### src/rtl/bcd_pkg.sv
// Shared types and elaboration helpers for the binary-to-BCD converter.
package bcd_pkg;

    typedef enum logic [1:0] {
        IDLE = 2'd0,
        CONV = 2'd1,
        DONE = 2'd2
    } state_e;

    // Smallest digit count d with 10^d > 2^width.
    function automatic int bcd_digits_needed(input int width);
        longint unsigned lim;
        longint unsigned p;
        int d;
        lim = 64'd1 << width;
        p = 64'd1;
        d = 0;
        while (p <= lim && d < 20) begin
            p = p * 64'd10;
            d++;
        end
        return d;
    endfunction

endpackage

### src/rtl/bin_bcd_conv_if.sv
// Upstream binary stream and downstream BCD stream of the converter.
interface bin_bcd_conv_if #(
    parameter int BIN_WIDTH = 16,
    parameter int DIGITS    = 5
);
    logic                  bin_vld;
    logic                  bin_rdy;
    logic [BIN_WIDTH-1:0]  bin_data;
    logic                  signed_mode;
    logic                  bcd_vld;
    logic                  bcd_rdy;
    logic [4*DIGITS-1:0]   bcd_data;
    logic                  bcd_neg;

    modport master (
        output bin_vld, bin_data, signed_mode, bcd_rdy,
        input  bin_rdy, bcd_vld, bcd_data, bcd_neg
    );

    modport slave (
        input  bin_vld, bin_data, signed_mode, bcd_rdy,
        output bin_rdy, bcd_vld, bcd_data, bcd_neg
    );
endinterface

### src/rtl/bcd_dabble_step.sv
// One double-dabble iteration: add 3 to every digit >= 5, then shift {bcd, bin} left by one.
module bcd_dabble_step #(
    parameter int BIN_WIDTH = 16,
    parameter int DIGITS    = 5
) (
    input  logic [4*DIGITS-1:0]  bcd_i,
    input  logic [BIN_WIDTH-1:0] bin_i,
    output logic [4*DIGITS-1:0]  bcd_o,
    output logic [BIN_WIDTH-1:0] bin_o
);
    logic [4*DIGITS-1:0] adj;

    for (genvar g = 0; g < DIGITS; g++) begin : g_dig
        assign adj[4*g +: 4] = (bcd_i[4*g +: 4] >= 4'd5) ? bcd_i[4*g +: 4] + 4'd3
                                                        : bcd_i[4*g +: 4];
    end

    assign {bcd_o, bin_o} = {adj[4*DIGITS-2:0], bin_i, 1'b0};
endmodule

### src/rtl/bin_bcd_conv.sv
// Sequential binary-to-BCD converter, one double-dabble iteration per clock.
module bin_bcd_conv
    import bcd_pkg::*;
#(
    parameter int BIN_WIDTH = 16,
    parameter int DIGITS    = 5,
    parameter bit SIGNED_EN = 1'b0
) (
    input  logic           sclk,
    input  logic           s_rst,
    bin_bcd_conv_if.slave  bus
);
    localparam int CNT_W = $clog2(BIN_WIDTH + 1);
    localparam int BCD_W = 4 * DIGITS;
    localparam logic [CNT_W-1:0] LAST_IT = CNT_W'(BIN_WIDTH - 1);

    if (BIN_WIDTH < 4 || BIN_WIDTH > 32 || DIGITS < bcd_digits_needed(BIN_WIDTH)) begin : g_param_chk
        $fatal(1, "bin_bcd_conv: BIN_WIDTH must be 4..32 and 10^DIGITS must exceed 2^BIN_WIDTH");
    end

    state_e               state_q, state_d;
    logic [CNT_W-1:0]     cnt_q, cnt_d;
    logic [BCD_W-1:0]     acc_q, acc_d, res_q, res_d, step_bcd;
    logic [BIN_WIDTH-1:0] mag_q, mag_d, step_mag, load_mag;
    logic                 sign_q, sign_d, neg_q, neg_d, load_neg, accept;

    bcd_dabble_step #(.BIN_WIDTH(BIN_WIDTH), .DIGITS(DIGITS)) u_step (
        .bcd_i (acc_q),
        .bin_i (mag_q),
        .bcd_o (step_bcd),
        .bin_o (step_mag)
    );

    // Negating the most-negative value wraps to 2^(BIN_WIDTH-1), the correct magnitude.
    assign load_neg = SIGNED_EN && bus.signed_mode && bus.bin_data[BIN_WIDTH-1];
    assign load_mag = load_neg ? -bus.bin_data : bus.bin_data;

    assign bus.bin_rdy  = (state_q == IDLE) || (state_q == DONE && bus.bcd_rdy);
    assign accept       = bus.bin_vld && bus.bin_rdy;
    assign bus.bcd_vld  = (state_q == DONE);
    assign bus.bcd_data = res_q;
    assign bus.bcd_neg  = neg_q;

    always_comb begin
        state_d = state_q;
        cnt_d   = cnt_q;
        acc_d   = acc_q;
        mag_d   = mag_q;
        sign_d  = sign_q;
        res_d   = res_q;
        neg_d   = neg_q;
        unique case (state_q)
            IDLE, DONE: begin
                if (accept) begin
                    state_d = CONV;
                    cnt_d   = '0;
                    acc_d   = '0;
                    mag_d   = load_mag;
                    sign_d  = load_neg;
                end else if (state_q == DONE && bus.bcd_rdy) begin
                    state_d = IDLE;
                end
            end
            CONV: begin
                acc_d = step_bcd;
                mag_d = step_mag;
                cnt_d = cnt_q + CNT_W'(1);
                if (cnt_q == LAST_IT) begin
                    state_d = DONE;
                    res_d   = step_bcd;
                    neg_d   = sign_q && (step_bcd != '0);
                end
            end
            default: state_d = IDLE;
        endcase
    end

    always_ff @(posedge sclk or posedge s_rst) begin
        if (s_rst) begin
            state_q <= IDLE;
            cnt_q   <= '0;
            acc_q   <= '0;
            mag_q   <= '0;
            sign_q  <= 1'b0;
            res_q   <= '0;
            neg_q   <= 1'b0;
        end else begin
            state_q <= state_d;
            cnt_q   <= cnt_d;
            acc_q   <= acc_d;
            mag_q   <= mag_d;
            sign_q  <= sign_d;
            res_q   <= res_d;
            neg_q   <= neg_d;
        end
    end
endmodule
### src/flat_wrapper.sv
// flat-port wrapper written by rule: the top's interface ports become plain ports
module bin_bcd_conv_flat import bcd_pkg::*;
#(
    parameter int BIN_WIDTH = 16,
    parameter int DIGITS    = 5,
    parameter bit SIGNED_EN = 1'b0
)
  (sclk, s_rst, bus_bin_vld, bus_bin_data, bus_signed_mode, bus_bcd_rdy, bus_bin_rdy, bus_bcd_vld, bus_bcd_data, bus_bcd_neg);
  bin_bcd_conv_if #(.BIN_WIDTH(BIN_WIDTH), .DIGITS(DIGITS)) bus_i ();
  input  logic sclk;
  input  logic s_rst;
  input wire logic [$bits(bus_i.bin_vld)-1:0] bus_bin_vld;
  input wire logic [$bits(bus_i.bin_data)-1:0] bus_bin_data;
  input wire logic [$bits(bus_i.signed_mode)-1:0] bus_signed_mode;
  input wire logic [$bits(bus_i.bcd_rdy)-1:0] bus_bcd_rdy;
  output wire logic [$bits(bus_i.bin_rdy)-1:0] bus_bin_rdy;
  output wire logic [$bits(bus_i.bcd_vld)-1:0] bus_bcd_vld;
  output wire logic [$bits(bus_i.bcd_data)-1:0] bus_bcd_data;
  output wire logic [$bits(bus_i.bcd_neg)-1:0] bus_bcd_neg;
  assign bus_i.bin_vld = bus_bin_vld;
  assign bus_i.bin_data = bus_bin_data;
  assign bus_i.signed_mode = bus_signed_mode;
  assign bus_i.bcd_rdy = bus_bcd_rdy;
  assign bus_bin_rdy = bus_i.bin_rdy;
  assign bus_bcd_vld = bus_i.bcd_vld;
  assign bus_bcd_data = bus_i.bcd_data;
  assign bus_bcd_neg = bus_i.bcd_neg;
  bin_bcd_conv #(.BIN_WIDTH(BIN_WIDTH), .DIGITS(DIGITS), .SIGNED_EN(SIGNED_EN)) u_core (.sclk(sclk), .s_rst(s_rst), .bus(bus_i));
endmodule
### config.mk
export PLATFORM = asap7
export DESIGN_NAME = bin_bcd_conv_flat
export DESIGN_NICKNAME = d
export VERILOG_FILES = /design/src/rtl/bcd_pkg.sv /design/src/rtl/bin_bcd_conv_if.sv /design/src/rtl/bcd_dabble_step.sv /design/src/rtl/bin_bcd_conv.sv /design/src/flat_wrapper.sv
export SDC_FILE = /design/constraint.sdc
export NUM_CORES = 1
export LEC_CHECK = 0
export BUFFER_PORTS_ARGS = -buffer_cell BUFx2_ASAP7_75t_R
export CORE_MARGIN = 3
export CORE_UTILIZATION = 45
export CORNER = TC
export DETAILED_ROUTE_END_ITERATION = 7
export HOLD_SLACK_MARGIN = 15.0
export PLACE_DENSITY = 0.66
export SYNTH_ARGS = -nofsm -noshare
export SYNTH_HDL_FRONTEND = slang
export SYNTH_SLANG_ARGS = --single-unit
### constraint.sdc
# times in ps, capacitances in fF
create_clock -name sclk -period 310 [get_ports sclk]
set_input_delay 62 -clock sclk [delete_from_list [all_inputs] [get_ports sclk]]
set_output_delay 62 -clock sclk [all_outputs]
set_load 10 [all_outputs]
# Yosys cells after proc, flatten, opt, wreduce, memory -nomap -nowiden
# Index checks and enable logic that the tools add are counted.
[word_totals]
ff_bits = 63
mem_bits_ro = 0
mem_bits_rw = 0
inputBits = 21
memories = 0
latchBits = 0
word_cells = 46
output_inout_bits = 23
[classes]
n_lt_le_gt_ge = 5
bitwise = 0
n_eq_ne = 6
n_shift = 0
n_mux = 15
n_mul = 0
n_addsub = 6
reduce_logical = 9
div_mod_pow = 0
[op_table]
columns = ["operator", "n"]
rows = [
  ["case mux 20 bit (2 select lines)", 1],
  ["case mux 16 bit (2 select lines)", 1],
  ["greater-or-equal comparator 4 x 3 -> 1 bit, second input constant", 5],
  ["two-way mux 20 bit", 1],
  ["adder 4 x 2 -> 4 bit, second input constant", 4],
  ["two-way mux 16 bit", 1],
  ["two-way mux 4 bit", 4],
  ["case mux 5 bit (2 select lines)", 1],
  ["two-way mux 2 bit", 3],
  ["AND reduction 2 bit", 3],
  ["adder 5 x 1 -> 5 bit, second input constant", 1],
  ["== test 5 x 4 -> 1 bit, second input constant", 1],
  ["two-way mux 5 bit", 1],
  ["!= test 2 x 1 -> 1 bit, second input constant", 2],
  ["case mux 2 bit (2 select lines)", 1],
  ["adder 3 x 2 -> 3 bit, second input constant", 1],
  ["two-way mux 3 bit", 1],
  ["!= test 3 x 1 -> 1 bit, second input constant", 1],
  ["== test 2 x 1 -> 1 bit, second input constant", 1],
  ["== test 2 bit, second input constant", 1],
  ["logical AND 1 bit", 2],
  ["logical NOT 2 bit", 1],
  ["nonzero test 2 bit", 1],
  ["OR reduction 2 bit", 1],
  ["logical OR 1 bit", 1],
]

# Longest topological paths before layout
# Gate-level depths: netlist (run 1).
[depth]
ltp_word = 6
depth_mapped = 6
mapped_depth_nobuf = 4

# Modules after synthesis
# A second synthesis (run 1) with hierarchy kept.
[unflattened]
cells_unflattened = 379
hier_area_um2 = 50.607
[modules_own_cells]
columns = ["module", "area_per_inst_um2", "seq_area_each_um2", "cells_per_inst", "n_inst"]
rows = [
  ["bin_bcd_conv", 43.507, 23.882, 302, 1],
  ["bcd_dabble_step", 7.100, 0.000, 77, 1],
]

# Least setup slack after synthesis (run 1)
# Ideal clock, no wire load.
[synth_timing]
kind = "reg-to-reg"
start = "reg u_core.state_q[0]"
end = "reg u_core.acc_q[17]"
period_less_slack_ps = 237.6
path_stages_with_launch = 6
n_path_buf = 2
arrival_ps = 209.4
required_ps = 281.8
setup_ps = 28.2
slack_ps = 72.4
path_cell_list = "DFFASRHQNx1 > OA211x2 > AO21x1 > BUFx6f > BUFx6f > OAI21x1"
[synth_via]
elab_chain_len = 6
word_cells_on_any_way = 11
classes_between = "3 x eq/ne; 1 x mux; 7 x reduce/logical"
[synth_rtl]
columns = ["item", "line", "text"]
rows = [
  ["start, declared", "bin_bcd_conv.sv:21", "state_e state_q, state_d;"],
  ["start signal, assigned", "bin_bcd_conv.sv:88", "state_q <= state_d;"],
  ["== test 2 bit", "bin_bcd_conv.sv:38, bin_bcd_conv.sv:52", ""],
  ["logical AND 1 bit", "bin_bcd_conv.sv:38", "assign bus.bin_rdy = (state_q == IDLE) || (state_q == DONE && bus.bcd_rdy);"],
  ["logical OR 1 bit", "bin_bcd_conv.sv:38", ""],
  ["logical AND 1 bit", "bin_bcd_conv.sv:39", "assign accept = bus.bin_vld && bus.bin_rdy;"],
  ["!= test 2 x 1 -> 1 bit (no source line)", "n/a", ""],
  ["AND reduction 2 bit (no source line)", "n/a", ""],
  ["end signal, assigned", "bin_bcd_conv.sv:82", "acc_q <= '0;"],
  ["end signal, assigned", "bin_bcd_conv.sv:90", "acc_q <= acc_d;"],
  ["end, declared", "bin_bcd_conv.sv:23", "logic [BCD_W-1:0] acc_q, acc_d, res_q, res_d, step_bcd;"],
]
# Parallel ways exist; a longest one is shown, timed or not.
# A chain may end at the register's enable or synchronous reset.

# Final worst setup path (run 1)
[layout_timing]
start = "reg u_core.cnt_q[0]"
end = "reg u_core.res_q[0] (netlist: u_core.bus.bcd_data[0])"
[layout_via]
elab_chain_len = 2
[layout_rtl]
columns = ["item", "line", "text"]
rows = [
  ["start, declared", "bin_bcd_conv.sv:22", "logic [CNT_W-1:0] cnt_q, cnt_d;"],
  ["start signal, assigned", "bin_bcd_conv.sv:89", "cnt_q <= cnt_d;"],
  ["== test 5 x 4 -> 1 bit", "bin_bcd_conv.sv:68", "if (cnt_q == LAST_IT) begin"],
  ["AND reduction 2 bit (no source line)", "n/a", ""],
  ["end signal, assigned", "bin_bcd_conv.sv:93", "res_q <= res_d;"],
  ["end, declared", "bin_bcd_conv.sv:23", ""],
]
# No other way between the ends.

==> results.json, run 1 <==
{
  "tritoncts": "done",
  "endpoint_kind": "flip-flop",
  "die_area_um2": 265,
  "drt_iter0_drc": 124,
  "die_w_um": 16.3,
  "totalWireLength_um": 963,
  "drt_first_pass_iters": 3,
  "layout_min_cycle_time_ps": 295,
  "ir_drop_mv": 6.53,
  "holdWs_ps": 20.4,
  "io_buffers": 41,
  "critPathRequiredTime_ps": 354,
  "fin_nets": 450,
  "critPathLaunchType": "flip-flop",
  "syn_area_per_cell_um2": 0.150,
  "tns_ps": 0,
  "drv_cap": 0,
  "reg2reg_depth": 4,
  "yosysTopAreaCellShare_pct": 50.1,
  "avgViaCountPerCell": 6.50,
  "cts_sinks": 63,
  "drc": 0,
  "clk_path_buf_depth": 2,
  "clock_latency_ps": 63,
  "netlist_area_um2": 47.7,
  "min_period_over_period_pct": 95.2,
  "grt_first_pass_wirelength_mm": 1.54,
  "regArea_um2": 23.9,
  "drt-wirelength-per-cell_um": 1.90,
  "slew_violations": 0,
  "seq_area_frac_synth_pct": 50.1,
  "place_ws_ps": 21.3,
  "post-route-util_pct": 55.2,
  "synth_most_common_cell": "DFFASRHQNx1",
  "netlist_top_cells_count": "DFFASRHQNx1 (63), INVx1 (56), AO21x1 (33)",
  "hp-class": "input port to asynchronous set/reset pin",
  "die_h_um": 16.3,
  "rsz0062_at_grt": "false",
  "crit_type": "flip-flop to flip-flop",
  "dp_hpwl_um": 697,
  "place_congestion": 0.520,
  "cts-buffers-inserted": 9,
  "yosys.area.top_type": "DFFASRHQNx1",
  "io_pins": 44,
  "cts_max_level": 3,
  "std_cell_rows": 37,
  "grt_start_max_net_pins": 37,
  "slew_headroom_pct": 56.0,
  "cts_root_buffer": "BUFx2",
  "ys.flop_type": "DFFASRHQNx1",
  "r2r_end": "u_core.bus.bcd_data[0]$_DFFE_PP0P_",
  "layout_setup_ws_ps": 14.8,
  "hold_viol": 0,
  "clk_pin_slew_ps": 31,
  "crit_fanout": 19,
  "synth_cell_types": 32,
  "setup_viol": 0,
  "grt_pass1_vias": 3057,
  "final.fill_count": 570,
  "run_status": "finished, final reports clean",
  "grt_usage_pct": 4.49,
  "syn_to_final_growth_pct": 18.6,
  "synth_area_leaders": "DFFASRHQNx1 (50%), AO21x1 (6.1%), INVx1 (5.1%)",
  "core-area_um2": 102,
  "diodes": 0,
  "layout-drive-gt1-share_pct": 24.4,
  "powerDensity_mw_per_mm2": 22300,
  "ys_async_sr_fraction_pct": 100,
  "rr_startpoint": "u_core.cnt_q[0]$_DFFE_PP0P_",
  "max_freq_mhz": 3390,
  "total_leakage_power_nw": 36.4,
  "final_antenna_net_count": 0,
  "worstMarginPinSlew_ps": 141,
  "multi_input_area_um2": 19.3,
  "vias": 3300,
  "ff2ff_setup_slack_ps": 15,
  "ys_warn_count": 1,
  "ys_ff_latch": 63,
  "overflow": 0,
  "worstPathArrival_ps": 339,
  "syn_inst": 319,
  "skew_ps": 5.94,
  "initial_core_util_pct": 46.5
}
[sequential cells by signal, summed over array words and instances (netlist names)]
| register | count |
|---|---|
| u_core.cnt_q | 5 |
| u_core.mag_q | 16 |
| u_core.acc_q | 20 |
| u_core.bus.bcd_data | 20 |
| u_core.state_q | 2 |
[cell type report]
cell class,count,area share (%)
Multi-Input combinational cell,180,34.1
Inverter,56,4.36
Clock buffer,15,2.81
Sequential cell,63,42.2
Tap cell,74,3.82
Clock inverter,1,0.129
Timing Repair Buffer,55,7.63
Tie cell,64,4.95
[layer usage]
metal  GRT usage (%)  share of wire, %  wire (µm)  vias up
M4              2.19                11        109       35
M5              1.72               3.7         36        0
M2              9.95                38        363     1838
M3              8.18                47        454      177
M1                 -                 -          -     1250
M7                 0                 0          0        -
M6                 0                 0          0        0
[cells by family after synthesis]
kind of cell | share of synthesized area, %
and+or+nand+nor | 13.1
other | 0.183
DFF | 50.1
buffers and inverters | 9.32
xor gates and xnor gates | 1.68
AOI/OAI and AO/OA | 25.6
[report_power, final]
group / internal, mW / switching [mW] / leakage [nW]
Sequential: 0.362 / 0.105 / 10.3
Combinational: 0.252 / 0.370 / 24.0
Clock: 0.0874 / 0.0841 / 1.99
[metrics by stage]
stage               instance area [µm²]  cells  power, mW
detailed placement                 54.6    489       1.10
floorplan                          50.4    381       1.01
CTS                                56.3    506       1.27
global route                       56.6    508       1.31
finish                             56.6    508       1.26
global placement                   54.6    489       1.09
[timing repair]
action	CTS	global route
setup buffers	1	0
gates resized for setup	0	3
endpoints found under the hold margin	0	1
endpoints found under the setup margin	1	1
cloned	0	0
hold buffers	0	2
[cells in the final DEF, fill, tap and decap left out, types with 5 or more instances in the layout]
cell type    netlist  final
DFFASRHQNx1       63     63
TIEHIx1            1     63
INVx1             56     55
BUFx2              7     53
AO21x1            33     33
AOI21x1           20     20
NAND2x1           15     15
OAI21x1           15     15
AO32x1            15     15
AND3x1            13     13
AND4x1            11     11
OAI22x1           11     11
BUFx3              4     11
AO21x2             8      8
NOR2x1             5      5
XNOR2x2            5      5
OA211x2            5      5
OR2x2              5      5
[worst max-delay path, stage by stage, from the launching register on]
cell         delay [ps]
DFFASRHQNx1          77
NOR2x1               32
AND5x2               59
NAND2x2              64
OA21x2               39
[how the worst max path moves through the flow]
stage | startpoint | end | slack (ps) | cells past startpoint
2_1_floorplan | u_core.state_q[0]$_DFFE_PP0P_ | u_core.acc_q[17]$_DFFE_PP0P_ | 72 | 5
3_3_place_gp | u_core.cnt_q[0]$_DFFE_PP0P_ | u_core.bus.bcd_data[0]$_DFFE_PP0P_ | 25 | 4
3_5_place_dp | u_core.cnt_q[0]$_DFFE_PP0P_ | u_core.bus.bcd_data[0]$_DFFE_PP0P_ | 21 | 4
4_1_cts | u_core.state_q[1]$_DFFE_PP0P_ | bus_bin_rdy | 3 | 3
5_1_grt | u_core.state_q[1]$_DFFE_PP0P_ | bus_bcd_vld | 3 | 3
6_report | u_core.cnt_q[0]$_DFFE_PP0P_ | u_core.bus.bcd_data[0]$_DFFE_PP0P_ | 15 | 4
No activity file was read; power rests on OpenSTA's default activity.
==> inputs of run 2 (changes only) <==
CELL_PAD_IN_SITES_DETAIL_PLACEMENT = 1   (was not set)
CELL_PAD_IN_SITES_GLOBAL_PLACEMENT = 1   (was not set)
PLACE_DENSITY = not set   (was 0.66)
PLACE_DENSITY_LB_ADDON = 0.1   (was not set)
==> run 2 against run 1 <==
Effect of this change: highest routed layer unchanged; sequential share of layout area shrank 0.56 points; via count increased by 1.1%; power increased by 2.4%; worst setup slack worse by 0.57 ps; critical endpoint is now bus_bcd_vld; flip-flop and latch count unchanged; wire length rose by 10%; hold slack better by 3.9 ps; clock-buffer cell count unchanged.
==> results.json, run 2 (synthesized netlist as in run 1, its figures left out) <==
{
  "run_status": "finished, final reports clean",
  "rsz0062_at_grt": "false",
  "std_cell_rows": 37,
  "layout-drive-gt1-share_pct": 25.3,
  "skew_ps": 6.54,
  "io_pins": 44,
  "syn_to_final_growth_pct": 20.2,
  "layout_setup_ws_ps": 14.2,
  "hold_viol": 0,
  "clk_path_buf_depth": 2,
  "critPathLaunchType": "flip-flop",
  "die_w_um": 16.3,
  "hp-class": "input port to flip-flop",
  "fin_nets": 456,
  "place_congestion": 0.533,
  "tritoncts": "done",
  "crit_type": "flip-flop to output port",
  "core-area_um2": 102,
  "cp_top_family": "buffers and inverters",
  "power_mw": 1.29,
  "totalWireLength_mm": 1.06,
  "layout_common_cells": "DFFASRHQNx1 (63), TIEHIx1 (63), INVx1 (55), BUFx2 (54), AO21x1 (33)",
  "final_antenna_net_count": 0,
  "drt_first_pass_iters": 4,
  "drt-wirelength-per-cell_um": 2.07,
  "die_h_um": 16.3,
  "place_ws_ps": 24.2,
  "worstPathArrival_ps": 234,
  "cp_cell_sequence": "BUFx6f, INVx1, AND2x2, BUFx4f",
  "slew_violations": 0,
  "avgViaCountPerCell": 6.50,
  "crit_slowest_cell": "DFFASRHQNx1",
  "cts-buffers-inserted": 9,
  "layout_min_cycle_time_ps": 296,
  "clock_latency_ps": 64,
  "diodes": 0,
  "crit_fanout": 8,
  "initial_core_util_pct": 46.5,
  "drv_cap": 0,
  "min_period_over_period_pct": 95.4,
  "grt_first_pass_wirelength_mm": 1.68,
  "post-route-util_pct": 55.9,
  "drt_iter0_drc": 77,
  "ir_drop_mv": 6.53,
  "setup_viol": 0,
  "critPathRequiredTime_ps": 248,
  "overflow": 0,
  "worstMarginPinSlew_ps": 121,
  "grt_usage_pct": 4.92,
  "cts_max_level": 3,
  "dp_hpwl_um": 780,
  "max_freq_mhz": 3380,
  "place_inst": 489,
  "worst-path-buf-inv": 3,
  "cts_root_buffer": "BUFx2",
  "final.fill_count": 752,
  "stdcell_count": 513,
  "multi_input_area_um2": 19.3,
  "powerDensity_mw_per_mm2": 22500,
  "die_area_um2": 265,
  "hold_path_startpoint": "bus_bcd_rdy",
  "io_buffers": 41,
  "max_stage_delay_ps": 70,
  "crit_path_start": "u_core.state_q[1]$_DFFE_PP0P_",
  "tns_ps": 0,
  "clk_pin_slew_ps": 31,
  "total_leakage_power_nw": 37.7,
  "regArea_um2": 23.9,
  "rr_startpoint": "u_core.state_q[0]$_DFFE_PP0P_",
  "vias": 3337,
  "cts_sinks": 63,
  "grt_pass1_vias": 3248,
  "slew_headroom_pct": 62.3,
  "endpoint_kind": "output port",
  "drc": 0,
  "grt_start_max_net_pins": 29
}
-- run 2: through the flow --
stage / area [µm²] / hold WS, ps
final: 57.3 / 24.3
after global routing: 57.3 / 19.4
after CTS: 56.9 / 15.5
after detailed placement: 54.6 / 57.7
after global placement: 54.6 / 56.7
after floorplan: 50.4 / 55.0
-- run 2: worst paths after layout --
check | slack [ps] | end | cells past startpoint
worst max-delay path | 14 | bus_bcd_vld | 4
worst min register to register | 56 | u_core.bus.bcd_data[14]$_DFFE_PP0P_ | 1
worst min-delay path | 24 | u_core.state_q[1]$_DFFE_PP0P_ | 3
max in group asynchronous | 193 | u_core.mag_q[11]$_DFFE_PP0P_ | 4
min in group asynchronous | 29 | u_core.bus.bcd_data[5]$_DFFE_PP0P_ | 3
worst max register to register | 16 | u_core.acc_q[6]$_DFFE_PP0P_ | 4
-- run 2: final cells by class --
type,count,area share (%)
clock buffers,15,3.23
multi-input cells,180,33.6
tie cells,64,4.88
well taps,74,3.76
repair buffers,61,8.52
inverters,56,4.30
flip-flops and latches,63,41.7
-- run 2: timing repair --
action                                  in CTS  in global routing
setup buffers                                1                  3
endpoints found under the hold margin       15                  2
resized for setup                            4                  1
gates cloned                                 1                  0
endpoints found under the setup margin       2                  1
hold buffers                                 2                  2
pin swaps                                    0                  0
-- run 2: worst min-delay path, stage by stage --
cell and delay [ps]:
BUFx2 15, INVx1 7, AO21x1 20
-- run 2: report_power, final --
group / leakage [nW] / switching [mW] / internal [mW]
combinational: 25.0 / 0.376 / 0.254
clock: 2.39 / 0.0853 / 0.107
sequential: 10.3 / 0.108 / 0.362
-- run 2: per-layer routing --
layer / vias to the layer above / wire [µm] / GRT usage [%]
M7: - / 0 / 0
M6: 0 / 0 / 0
M5: 0 / 41 / 1.90
M4: 36 / 92 / 2.24
M3: 135 / 518 / 9.47
M2: 1905 / 408 / 10.4
M1: 1261 / - / -
